### src/rtl/audio_codec_pkg.sv
// Shared constants for the I2S codec master: frame geometry, the bit
// positions inside a 32-bit slot, and the clk phases inside one BCLK.
package audio_codec_pkg;

  localparam int DATA_W      = 24;
  localparam int SLOT_BITS   = 32;
  localparam int FRAME_CNT_W = 9;
  localparam int BIT_POS_W   = $clog2(SLOT_BITS);
  localparam int PH_W        = 3;

  // Bit positions within a slot (b = cnt[7:3]); b=0 is the I2S delay bit.
  localparam logic [BIT_POS_W-1:0] BIT_FIRST     = 5'd1;
  localparam logic [BIT_POS_W-1:0] BIT_LAST      = 5'd24;
  localparam logic [BIT_POS_W-1:0] BIT_ADC_LATCH = 5'd25;

  // clk phase within one BCLK period (cnt[2:0]).
  localparam logic [PH_W-1:0] PH_BCLK_FALL = 3'd0;
  localparam logic [PH_W-1:0] PH_BCLK_RISE = 3'd4;
  localparam logic [PH_W-1:0] PH_ADC_WRITE = 3'd5;

  // True for slot positions that carry a sample bit.
  function automatic logic in_data_window(input logic [BIT_POS_W-1:0] b);
    return (b >= BIT_FIRST) && (b <= BIT_LAST);
  endfunction

endpackage

### src/rtl/audio_codec_i2s_shift.sv
// Parallel-load, MSB-first shift register. Serves as the DAC serialiser
// (load a word, read the top bit) and as the ADC deserialiser (shift in).
module audio_codec_i2s_shift #(
  parameter int W = 24
) (
  input  logic         clk,
  input  logic         rst,
  input  logic         load_i,
  input  logic [W-1:0] load_val_i,
  input  logic         shift_i,
  input  logic         ser_i,
  output logic [W-1:0] par_o
);

  logic [W-1:0] shreg_q;

  // Load has priority; a shift moves every bit one place toward the MSB.
  always_ff @(posedge clk or posedge rst) begin
    if (rst) begin
      shreg_q <= '0;
    end else if (load_i) begin
      shreg_q <= load_val_i;
    end else if (shift_i) begin
      shreg_q <= {shreg_q[W-2:0], ser_i};
    end
  end

  assign par_o = shreg_q;

endmodule

### src/rtl/audio_codec.sv
// I2S master for an AK4556-class stereo codec. A free-running 9-bit
// counter yields MCLK/BCLK/LRCK directly from register bits; slot and bit
// position decode from the same counter drive the DAC/ADC shifters.
// Strobes are decoded from the next counter value so every registered
// output changes on the same clk edge as the BCLK transition it belongs to.
module audio_codec #(
  parameter int DATA_W    = audio_codec_pkg::DATA_W,
  parameter int PDN_DELAY = 1024
) (
  input  logic              clk,
  input  logic              rst,
  input  logic [DATA_W-1:0] LCH_DAC,
  input  logic [DATA_W-1:0] RCH_DAC,
  output logic [DATA_W-1:0] LCH_ADC,
  output logic [DATA_W-1:0] RCH_ADC,
  input  logic              SDTI,
  output logic              SDTO,
  output logic              PDN,
  output logic              LRCK,
  output logic              BCLK,
  output logic              MCLK
);
  import audio_codec_pkg::*;

  localparam int PDN_W = $clog2(PDN_DELAY + 1);

  logic [FRAME_CNT_W-1:0] cnt_q, cnt_d;
  logic [PDN_W-1:0]       pdn_cnt_q;
  logic                   pdn_q;
  logic                   sdto_q, sdto_d;
  logic [DATA_W-1:0]      lch_adc_q, rch_adc_q;

  logic                   slot_d;
  logic [BIT_POS_W-1:0]   bit_d;
  logic [PH_W-1:0]        ph_d;

  logic                   dac_load, dac_shift, adc_shift, adc_write;
  logic [DATA_W-1:0]      dac_word, dac_par, adc_par;

  assign cnt_d  = cnt_q + FRAME_CNT_W'(1);
  assign slot_d = cnt_d[FRAME_CNT_W-1];
  assign bit_d  = cnt_d[FRAME_CNT_W-2:PH_W];
  assign ph_d   = cnt_d[PH_W-1:0];

  // The DAC word is sampled while the counter sits at slot position 0, so
  // the very first left slot after reset release is loaded as well.
  assign dac_load  = (cnt_q[FRAME_CNT_W-2:0] == '0);
  assign dac_word  = cnt_q[FRAME_CNT_W-1] ? RCH_DAC : LCH_DAC;
  assign dac_shift = (ph_d == PH_BCLK_FALL) && in_data_window(bit_d);
  assign sdto_d    = in_data_window(bit_d) ? dac_par[DATA_W-1] : 1'b0;

  assign adc_shift = (ph_d == PH_BCLK_RISE) && in_data_window(bit_d);
  assign adc_write = (ph_d == PH_ADC_WRITE) && (bit_d == BIT_ADC_LATCH);

  audio_codec_i2s_shift #(.W(DATA_W)) u_dac_shift (
    .clk        (clk),
    .rst        (rst),
    .load_i     (dac_load),
    .load_val_i (dac_word),
    .shift_i    (dac_shift),
    .ser_i      (1'b0),
    .par_o      (dac_par)
  );

  audio_codec_i2s_shift #(.W(DATA_W)) u_adc_shift (
    .clk        (clk),
    .rst        (rst),
    .load_i     (1'b0),
    .load_val_i ({DATA_W{1'b0}}),
    .shift_i    (adc_shift),
    .ser_i      (SDTI),
    .par_o      (adc_par)
  );

  // Free-running frame counter; all pin clocks are bits of it.
  always_ff @(posedge clk or posedge rst) begin
    if (rst) begin
      cnt_q <= '0;
    end else begin
      cnt_q <= cnt_d;
    end
  end

  // Codec power-down release after a fixed number of clk cycles.
  always_ff @(posedge clk or posedge rst) begin
    if (rst) begin
      pdn_cnt_q <= '0;
      pdn_q     <= 1'b0;
    end else if (!pdn_q) begin
      pdn_cnt_q <= pdn_cnt_q + PDN_W'(1);
      if (pdn_cnt_q == PDN_W'(PDN_DELAY - 1)) begin
        pdn_q <= 1'b1;
      end
    end
  end

  // SDTO only moves together with the falling edge of BCLK.
  always_ff @(posedge clk or posedge rst) begin
    if (rst) begin
      sdto_q <= 1'b0;
    end else if (ph_d == PH_BCLK_FALL) begin
      sdto_q <= sdto_d;
    end
  end

  // Publish the deserialised word into the channel of the current slot.
  always_ff @(posedge clk or posedge rst) begin
    if (rst) begin
      lch_adc_q <= '0;
      rch_adc_q <= '0;
    end else if (adc_write) begin
      if (slot_d) begin
        rch_adc_q <= adc_par;
      end else begin
        lch_adc_q <= adc_par;
      end
    end
  end

  assign MCLK    = cnt_q[0];
  assign BCLK    = cnt_q[PH_W-1];
  assign LRCK    = cnt_q[FRAME_CNT_W-1];
  assign SDTO    = sdto_q;
  assign PDN     = pdn_q;
  assign LCH_ADC = lch_adc_q;
  assign RCH_ADC = rch_adc_q;

endmodule

### config.mk
export PLATFORM = asap7
export DESIGN_NAME = audio_codec
export DESIGN_NICKNAME = d
export VERILOG_FILES = /design/src/rtl/audio_codec_pkg.sv /design/src/rtl/audio_codec_i2s_shift.sv /design/src/rtl/audio_codec.sv
export SDC_FILE = /design/constraint.sdc
export NUM_CORES = 1
export LEC_CHECK = 0
export BUFFER_PORTS_ARGS = -buffer_cell BUFx4_ASAP7_75t_R
export CAP_MARGIN = 5
export CORE_MARGIN = 1.5
export CORE_UTILIZATION = 30
export CORNER = WC
export CTS_BUF_LIST = BUFx4_ASAP7_75t_R BUFx8_ASAP7_75t_R BUFx16f_ASAP7_75t_R
export CTS_CLUSTER_DIAMETER = 15
export DETAILED_ROUTE_END_ITERATION = 8
export PLACE_DENSITY = 0.56
export SYNTH_ARGS = -nofsm -noshare
export SYNTH_HDL_FRONTEND = slang
export SYNTH_HIERARCHICAL = 1
export SYNTH_MINIMUM_KEEP_SIZE = 0
export SYNTH_SLANG_ARGS = --single-unit
### constraint.sdc
# times in ps, capacitances in fF
create_clock -name clk -period 495 [get_ports clk]
set_input_delay 74.25 -clock clk [delete_from_list [all_inputs] [get_ports clk]]
set_output_delay 74.25 -clock clk [all_outputs]
set_load 1 [all_outputs]
## Word-level counts from Yosys, hierarchy flattened

Index checks and enable logic that the tools add are counted.

| word-level totals | value |
|---|---|
| register bits after elaboration | 118 |
| output and inout bits | 53 |
| logic and storage cells | 32 |

| cells by class | value |
|---|---|
| bitwise operators | 1 |
| eq/ne operators | 4 |
| order comparisons | 2 |
| reductions and logical operators | 9 |
| muxes and demuxes | 6 |
| $add $sub $neg | 2 |

Operators with widths:

| cell | number |
|---|---|
| two-way mux 24 bit | 3 |
| adder 11 x 1 -> 11 bit (second input constant) | 1 |
| equality test 11 x 10 -> 1 bit (second input constant) | 1 |
| adder 9 x 1 -> 9 bit (second input constant) | 1 |
| zero test 8 bit | 1 |
| equality test 3 bit (second input constant) | 2 |
| equality test 5 bit (second input constant) | 1 |
| greater-or-equal comparator 5 x 1 -> 1 bit (second input constant) | 1 |
| <= comparator 5 bit (second input constant) | 1 |
| logical AND 1 bit | 4 |
| AND reduction 2 bit | 2 |
| zero test 3 bit | 1 |
| two-way mux 1 bit | 3 |
| nonzero test 2 bit | 1 |
| inverter 1 bit | 1 |

## Depth between registers and ports, before layout

Gate-level depths: netlist of the first run.

| depth | value |
|---|---|
| word-level depth | 6 |
| depth in mapped cells | 9 |
| mapped depth without buffers | 6 |

## Hierarchy

The synthesis of the first run kept the hierarchy.

Modules (own cells, without submodules):

| module | area an instance (um^2) | instances | cells each |
|---|---|---|---|
| audio_codec | 51.394 | 1 | 352 |
| audio_codec_i2s_shift | 19.216 | 2 | 133 |

## Worst setup path after synthesis of the first run

No wires, ideal clock.

| path | value |
|---|---|
| kind | reg-to-reg |
| start point | reg pdn_cnt_q[3] |
| end point | reg pdn_cnt_q[10] |
| path buffers | 0 |
| stages on the path, launching flop included | 5 |
| period minus slack after synthesis | 432.5 ps |
| arrival time | 398.3 ps |
| slack | 62.5 ps |
| cell sequence | DFFASRHQNx1 OR4x2 OR5x2 OR4x2 XNOR2x2 |

| between the ends | value |
|---|---|
| longest elaborated chain between the ends | 1 |

Ends and longest elaborated chain:

| what | RTL line | text |
|---|---|---|
| start, declared | audio_codec.sv:28 | `logic [PDN_W-1:0] pdn_cnt_q;` |
| start signal, assigned | audio_codec.sv:90 | `pdn_cnt_q <= pdn_cnt_q + PDN_W'(1);` |
| adder 11 x 1 -> 11 bit | audio_codec.sv:90 |  |

Every way passes these cells.
A chain may end at the register's enable or synchronous reset.

## Final worst setup path of the first run

| path | value |
|---|---|
| start point | reg cnt_q[2] |
| end point | reg rch_adc_q[10], in the netlist RCH_ADC[10] |

| between the ends | value |
|---|---|
| longest elaborated chain between the ends | 4 |

Ends and longest elaborated chain:

| what | RTL line | text |
|---|---|---|
| start, declared | audio_codec.sv:27 | `logic [FRAME_CNT_W-1:0] cnt_q, cnt_d;` |
| start signal, assigned | audio_codec.sv:80 | `cnt_q <= cnt_d;` |
| adder 9 x 1 -> 9 bit * | audio_codec.sv:40 | `assign cnt_d = cnt_q + FRAME_CNT_W'(1);` |
| equality test 5 bit or equality test 3 bit (tied branches) | audio_codec.sv:53 | `assign adc_write = (ph_d == PH_ADC_WRITE) && (bit_d == BIT_ADC_LATCH);` |
| logical AND 1 bit | audio_codec.sv:53 |  |
| AND reduction 2 bit (no line) * | n/a |  |
| end signal, assigned | audio_codec.sv:113 | `rch_adc_q <= adc_par;` |
| end, declared | audio_codec.sv:31 | `logic [DATA_W-1:0] lch_adc_q, rch_adc_q;` |

Every way passes the cells marked *; elsewhere a longest branch is shown, timed or not.

==> impl_metrics.env, run 1 <==
export IMPL_finalHoldViolations=0
export IMPL_num_io_pins=104
export IMPL_fp_dieArea_um2=412
export IMPL_power_density_nw_per_um2=4550
export IMPL_netlist_area_um2=89.8
export IMPL_routed_wl_um=1920
export IMPL_ir_drop_mv=2.54
export IMPL_criticalPathCategory="reg -> reg"
export IMPL_grt_total_usage=0.0571
export IMPL_final_max_slew_viol_count=0
export IMPL_yosys_warnings=34
export IMPL_fmax_mhz=2160
export IMPL_timing_hold_ws_ps=2.86
export IMPL_first_pass_iters=2
export IMPL_ant_nets=0
export IMPL_relSlewSlack=0.414
export IMPL_status="finished clean"
export IMPL_dpl_cell_area_um2=107
export IMPL_placementRows=63
export IMPL_start_util=0.305
export IMPL_fillers=1492
export IMPL_cp_max_fo=24
export IMPL_instances_no_fill=1030
export IMPL_period_share=0.937
export IMPL_setup_slack_ps=31.4
export IMPL_ctsHtreeMaxLevel=4
export IMPL_grt_overflow=0
export IMPL_synthCells=617
export IMPL_drive_gt1_frac=0.414
export IMPL_clock_sinks=118
export IMPL_worst_pin_slew_ps=188
export IMPL_cts_clk_slew_worst_paths_ps=21
export IMPL_antenna_cells=0
export IMPL_grt_pass1_vias=5821
export IMPL_clk_latency_ps=157
export IMPL_vias=6234
export IMPL_hpwl_um=1330
export IMPL_core_um2=294
export IMPL_stdcell_area_um2=116
export IMPL_dieHeight_um=20.3
export IMPL_routedWlPerCell_um=1.87
export IMPL_hold_class="in -> async"
export IMPL_syn_area_per_cell_um2=0.146
export IMPL_maxCapViolations=0
export IMPL_root_buffer="BUFx4"
export IMPL_cts_tree="done"
export IMPL_area_growth_synth_to_final_pct=28.9
export IMPL_layout_nets=942
export IMPL_fin_crit_ps=464
export IMPL_end_kind="register"
export IMPL_place_gp_congestion=0.514
export IMPL_portBuffers=103
export IMPL_die_w_um=20.3
export IMPL_dr_first_iter_drc_count=230
export IMPL_place_ws_ps=40.9
export IMPL_grt_pass1_wl_um=2990
export IMPL_p_leak_nw=1350
export IMPL_rsz0062_at_grt="no"
export IMPL_cp_data_arrival_time_ps=582
export IMPL_required_ps=614
export IMPL_drcViolationCount=0
export IMPL_clk_path_buf_depth=2
export IMPL_skew_ps=11.2
export IMPL_dp_cells=971
export IMPL_startpoint_type="register"
export IMPL_grt_max_degree=39
export IMPL_via_per_inst=6.05
export IMPL_cts_buffers=17
export IMPL_final_setup_viol_count=0
export IMPL_fin_setup_tns_ps=0
==> where the power goes <==
| part | switching, W | internal (W) |
|---|---|---|
| combinational | 0.0000221 | 0.0000251 |
| clock | 0.000115 | 0.000205 |
| sequential | 0.00000450 | 0.000153 |
| total | 0.000142 | 0.000383 |
==> worst max-delay path, cell delays in order (launching register included) <==
cell	delay [ps]
DFFASRHQNx1	113
OR3x1	57
OR5x1	99
NOR2x2	89
OA21x2	63
==> registers in the layout (all words and copies together) (netlist names) <==
signal,cells
PDN,1
RCH_ADC,24
cnt_q,9
SDTO,1
u_dac_shift/par_o,24
LCH_ADC,24
pdn_cnt_q,11
u_adc_shift/par_o,24
==> path summary, 6_finish.rpt <==
| path | from | endpoint | slack (ps) | depth (start not counted) |
|---|---|---|---|---|
| setup / recovery | cnt_q[2] | RCH_ADC[10] | 31 | 4 |
| hold / removal | rst | cnt_q[8] | 3 | 3 |
| setup reg to reg | cnt_q[2] | RCH_ADC[10] | 31 | 4 |
| hold reg to reg | PDN | PDN | 94 | 1 |
| max in group asynchronous | rst | u_dac_shift/par_o[15] | 321 | 5 |
| min in group clk | LCH_DAC[18] | u_dac_shift/par_o[18] | 17 | 4 |
==> layout by cell type (no fill, tap or decap), types with 30 or more instances in the layout <==
cell	instances
BUFx2	37
TIEHIx1	118
AO21x2	38
BUFx4	105
AO21x1	32
OA21x2	52
OA211x2	46
OR3x1	33
INVx1	103
TIELOx1	32
NAND2x1	74
AND2x2	30
DFFASRHQNx1	118
==> metal layers <==
metal | track usage | wire (um)
M2 | 0.128 | 769
M3 | 0.110 | 909
M4 | 0.0159 | 114
M5 | 0.0266 | 128
M6 | 0 | 0
M7 | 0 | 0
==> cell type report <==
class / instances / area [um2] / share of cell area
tap: 126 / 3.67 / 0.0318
inverter: 109 / 4.93 / 0.0426
timing repair buffer: 148 / 14.1 / 0.122
tie: 150 / 6.56 / 0.0567
clock inverter: 13 / 1.41 / 0.0122
clock buffer: 19 / 5.51 / 0.0476
multi-input combinational: 347 / 34.8 / 0.300
sequential: 118 / 44.7 / 0.387
==> metrics by stage <==
step | util | power (W)
finish | 0.394 | 0.000526
global route | 0.394 | 0.000544
CTS | 0.394 | 0.000531
detailed placement | 0.363 | 0.000206
global placement | 0.363 | 0.000206
floorplan | - | 0.000194
==> what timing repair did <==
action	in CTS	in global routing
gates resized for setup	2	2
hold endpoints to repair	92	0
setup buffers	1	0
setup endpoints to repair	1	1
hold buffers	26	0
Power figures use the tool's default switching activity.
==> run 2: changes to the inputs <==
- CORE_MARGIN: 1.5 -> 1
==> impl_metrics.env, run 2 (synthesis gave the netlist of run 1 again) <==
export IMPL_internal_power_w=0.000375
export IMPL_grt_total_usage=0.0622
export IMPL_cp_max_fo=26
export IMPL_drive_gt1_frac=0.411
export IMPL_clkPwrFrac=0.604
export IMPL_worstPathCellList="INVx1, BUFx6f, BUFx4"
export IMPL_seqPwrFrac=0.304
export IMPL_die_w_um=19.3
export IMPL_drcViolationCount=0
export IMPL_status="finished clean"
export IMPL_layout_nets=941
export IMPL_power_density_nw_per_um2=4500
export IMPL_final_setup_viol_count=0
export IMPL_final_max_slew_viol_count=0
export IMPL_grt_overflow=0
export IMPL_fmax_mhz=2140
export IMPL_place_ws_ps=50.2
export IMPL_p_leak_nw=1340
export IMPL_antenna_cells=0
export IMPL_fin_setup_tns_ps=0
export IMPL_num_io_pins=104
export IMPL_root_buffer="BUFx4"
export IMPL_cts_buffers=17
export IMPL_finalHoldViolations=0
export IMPL_slowest_delay_ps=95
export IMPL_fillers=1538
export IMPL_core_um2=293
export IMPL_routed_wl_um=1840
export IMPL_period_share=0.942
export IMPL_rsz0062_at_grt="no"
export IMPL_startpoint_type="register"
export IMPL_sw_frac_of_total=0.275
export IMPL_ff2ff_setup_slack_ps=40
export IMPL_criticalPathCategory="reg -> out"
export IMPL_slowest_stage="DFFASRHQNx1"
export IMPL_stdcell_area_um2=115
export IMPL_required_ps=421
export IMPL_routedWlPerCell_um=1.79
export IMPL_end_kind="output port"
export IMPL_ff_latch_area_um2=44.7
export IMPL_pwr_share_comb=0.092
export IMPL_switching_power_w=0.000143
export IMPL_clk_path_buf_depth=2
export IMPL_grt_pass1_wl_um=2910
export IMPL_fin_crit_ps=467
export IMPL_skew_ps=11.0
export IMPL_most_common_layout_cells="DFFASRHQNx1, TIEHIx1, INVx1, BUFx4, NAND2x1"
export IMPL_relSlewSlack=0.410
export IMPL_hold_class="in -> async"
export IMPL_dpl_cell_area_um2=107
export IMPL_dr_first_iter_drc_count=176
export IMPL_fp_dieArea_um2=372
export IMPL_vias=6152
export IMPL_ant_nets=0
export IMPL_setup_slack_ps=28.5
export IMPL_ir_drop_mv=2.73
export IMPL_cts_clk_slew_worst_paths_ps=21
export IMPL_via_per_inst=5.98
export IMPL_worst_pin_slew_ps=189
export IMPL_grt_max_degree=49
export IMPL_area_growth_synth_to_final_pct=28.5
export IMPL_start_util=0.306
export IMPL_clk_latency_ps=158
export IMPL_cp_data_arrival_time_ps=392
export IMPL_dieHeight_um=19.3
export IMPL_place_gp_congestion=0.531
export IMPL_portBuffers=103
export IMPL_multi_input_area_um2=34.8
export IMPL_ctsHtreeMaxLevel=4
export IMPL_first_pass_iters=3
export IMPL_placementRows=63
export IMPL_maxCapViolations=0
export IMPL_hpwl_um=1260
export IMPL_clock_sinks=118
export IMPL_grt_pass1_vias=5844
export IMPL_cts_tree="done"
==> run 2: changes by cell type in the layout (fill, tap and decap cells not counted), sizes merged <==
cell / change
BUF: -3
INV: +1
==> run 2: layout make-up <==
cell class / count / area share
clock buffers: 17 / 0.0454
clock inverters: 14 / 0.0128
inverters: 109 / 0.0426
multi-input cells: 347 / 0.301
flip-flops and latches: 118 / 0.388
well taps: 126 / 0.0318
tie cells: 150 / 0.0569
repair buffers: 147 / 0.122
==> run 2: layer usage <==
layer  wire length [um]  up-vias  part of all wire  GRT usage
M1                    -     2391                 -          -
M2                  770     3436              0.42      0.144
M3                  871      242              0.47      0.121
M4                  115       83             0.062     0.0184
M5                   85        0             0.046     0.0217
M6                    0        0                 0          0
M7                    0        -                 0          0
==> run 2: power by group through the flow <==
stage | combinational, W | sequential, W | clock [W]
final | 0.0000480 | 0.000158 | 0.000313
after global routing | 0.0000512 | 0.000158 | 0.000327
after CTS | 0.0000478 | 0.000158 | 0.000318
after detailed placement | 0.0000450 | 0.000161 | 0
after global placement | 0.0000449 | 0.000161 | 0
after floorplan | 0.0000333 | 0.000161 | 0
==> run 2: path summary, 6_finish.rpt <==
check,start,endpoint,cells past startpoint
max in group asynchronous,rst,pdn_cnt_q[2],4
worst min register to register,PDN,PDN,1
worst max-delay path,cnt_q[8],LRCK,3
min in group clk,LCH_DAC[20],u_dac_shift/par_o[20],4
worst max register to register,cnt_q[0],u_adc_shift/par_o[7],7
worst min-delay path,rst,SDTO,3
==> run 2: repair_timing <==
| action | CTS | global route |
|---|---|---|
| setup endpoints to repair | 1 | 1 |
| setup buffers | 1 | 0 |
| gates resized for setup | 2 | 1 |
| hold buffers | 25 | 0 |
| hold endpoints to repair | 95 | 0 |
==> run 2: worst max-delay path: cells and delay by family (launching register included) <==
kind | cells | cell delay [ps]
flops | 1 | 95
buf+inv | 3 | 134
==> run 2: stage by stage <==
step                std cells  power (W)  hold WS [ps]  utilization
floorplan                 763   0.000194          67.6            -
CTS                      1028   0.000524          4.35        0.394
finish                   1028   0.000519         0.880        0.394
global route             1028   0.000537          5.94        0.394
global placement          971   0.000206          94.7        0.364
detailed placement        971   0.000206          97.1        0.364
==> run 3: changes to the inputs <==
- REMOVE_ABC_BUFFERS: default -> 1
==> impl_metrics.env, run 3 (synthesis gave the netlist of run 1 again) <==
export IMPL_fin_crit_ps=471
export IMPL_power_density_nw_per_um2=4500
export IMPL_fp_dieArea_um2=372
export IMPL_required_ps=421
export IMPL_grt_overflow=0
export IMPL_worst_pin_slew_ps=227
export IMPL_grt_pass1_wl_um=2850
export IMPL_clock_sinks=118
export IMPL_via_per_inst=5.98
export IMPL_grt_pass1_vias=5791
export IMPL_ctsHtreeMaxLevel=4
export IMPL_clk_latency_ps=158
export IMPL_start_util=0.306
export IMPL_drcViolationCount=0
export IMPL_dieHeight_um=19.3
export IMPL_maxCapViolations=0
export IMPL_root_buffer="BUFx4"
export IMPL_area_growth_synth_to_final_pct=28.7
export IMPL_routedWlPerCell_um=1.76
export IMPL_num_io_pins=104
export IMPL_skew_ps=11.1
export IMPL_core_um2=293
export IMPL_place_gp_congestion=0.521
export IMPL_period_share=0.951
export IMPL_placementRows=63
export IMPL_hold_class="in -> async"
export IMPL_drive_gt1_frac=0.413
export IMPL_ant_nets=0
export IMPL_portBuffers=103
export IMPL_postCtsSetupBuffers=0
export IMPL_cp_max_fo=18
export IMPL_criticalPathCategory="reg -> out"
export IMPL_dr_first_iter_drc_count=140
export IMPL_final_max_slew_viol_count=0
export IMPL_ir_drop_mv=2.50
export IMPL_vias=6154
export IMPL_relSlewSlack=0.290
export IMPL_routed_wl_um=1810
export IMPL_final_setup_viol_count=0
export IMPL_grt_max_degree=49
export IMPL_antenna_cells=0
export IMPL_first_pass_iters=3
export IMPL_rsz0062_at_grt="no"
export IMPL_finalHoldViolations=0
export IMPL_timing_hold_ws_ps=0.844
export IMPL_startpoint_type="register"
export IMPL_status="finished clean"
export IMPL_layout_nets=942
export IMPL_p_leak_nw=1340
export IMPL_die_w_um=19.3
export IMPL_most_common_layout_cells="DFFASRHQNx1, TIEHIx1, BUFx4, INVx1, NAND2x1"
export IMPL_cts_tree="done"
export IMPL_hpwl_um=1240
export IMPL_grt_total_usage=0.0609
export IMPL_power_w=0.000520
export IMPL_cts_clk_slew_worst_paths_ps=21
export IMPL_cts_buffers=17
export IMPL_fmax_mhz=2120
export IMPL_clk_path_buf_depth=2
export IMPL_cp_data_arrival_time_ps=397
export IMPL_end_kind="output port"
-- run 3: changes by cell type in the layout (fill, tap and decap cells not counted), sizes merged --
cell     change
CKINVDC      +1
BUF          +1
INV          -1
-- run 3: layout make-up --
cell class,instances,area (um2)
fillers,1442,177
flip-flops and latches,118,44.7
multi-input cells,347,34.8
repair buffers,148,14.0
tie cells,150,6.56
clock buffers,17,5.23
inverters,109,4.96
well taps,126,3.67
clock inverters,14,1.66
-- run 3: path summary, 6_finish.rpt --
kind / start / to / slack [ps] / depth (start not counted)
setup / recovery: cnt_q[8] / LRCK / 24 / 2
hold / removal: rst / u_adc_shift/par_o[18] / 0.8 / 3
setup reg to reg: cnt_q[4] / u_adc_shift/par_o[0] / 32 / 7
hold reg to reg: PDN / PDN / 97 / 1
max in group asynchronous: rst / u_dac_shift/par_o[21] / 321 / 5
min in group clk: LCH_DAC[19] / u_dac_shift/par_o[19] / 12 / 4
-- run 3: routing by layer --
layer / wire length [um] / global-route usage / vias up
M6: 0 / 0 / 0
M4: 104 / 0.0206 / 83
M5: 75 / 0.0205 / 0
M3: 889 / 0.120 / 243
M7: 0 / 0 / -
M2: 744 / 0.138 / 3435
M1: - / - / 2393
-- run 3: through the flow --
| step | area, um2 | instances | util | setup TNS (ps) | setup WS, ps |
|---|---|---|---|---|---|
| after CTS | 116 | 1029 | 0.394 | 0 | 9.23 |
| after global routing | 116 | 1029 | 0.394 | 0 | 6.11 |
| final | 116 | 1029 | 0.394 | 0 | 24.1 |
| after global placement | 107 | 972 | 0.364 | 0 | 52.1 |
| after floorplan | 90.9 | 724 | - | -9277 | -140 |
| after detailed placement | 107 | 972 | 0.364 | 0 | 50.7 |
-- run 3: power breakdown --
| group | leakage (nW) | internal (W) | switching (W) |
|---|---|---|---|
| registers | 251 | 0.000153 | 0.00000471 |
| clock network | 135 | 0.000197 | 0.000117 |
| logic | 956 | 0.0000251 | 0.0000219 |
| total | 1340 | 0.000375 | 0.000143 |
-- run 3: what timing repair did --
item,CTS,global route
endpoints found under the setup margin,1,1
endpoints found under the hold margin,90,0
gates resized for setup,1,1
hold buffers,26,0
-- run 3: worst max-delay path, stage by stage, from the launching register on --
cell and delay (ps):
DFFASRHQNx1 126, INVx4 52, BUFx4 55
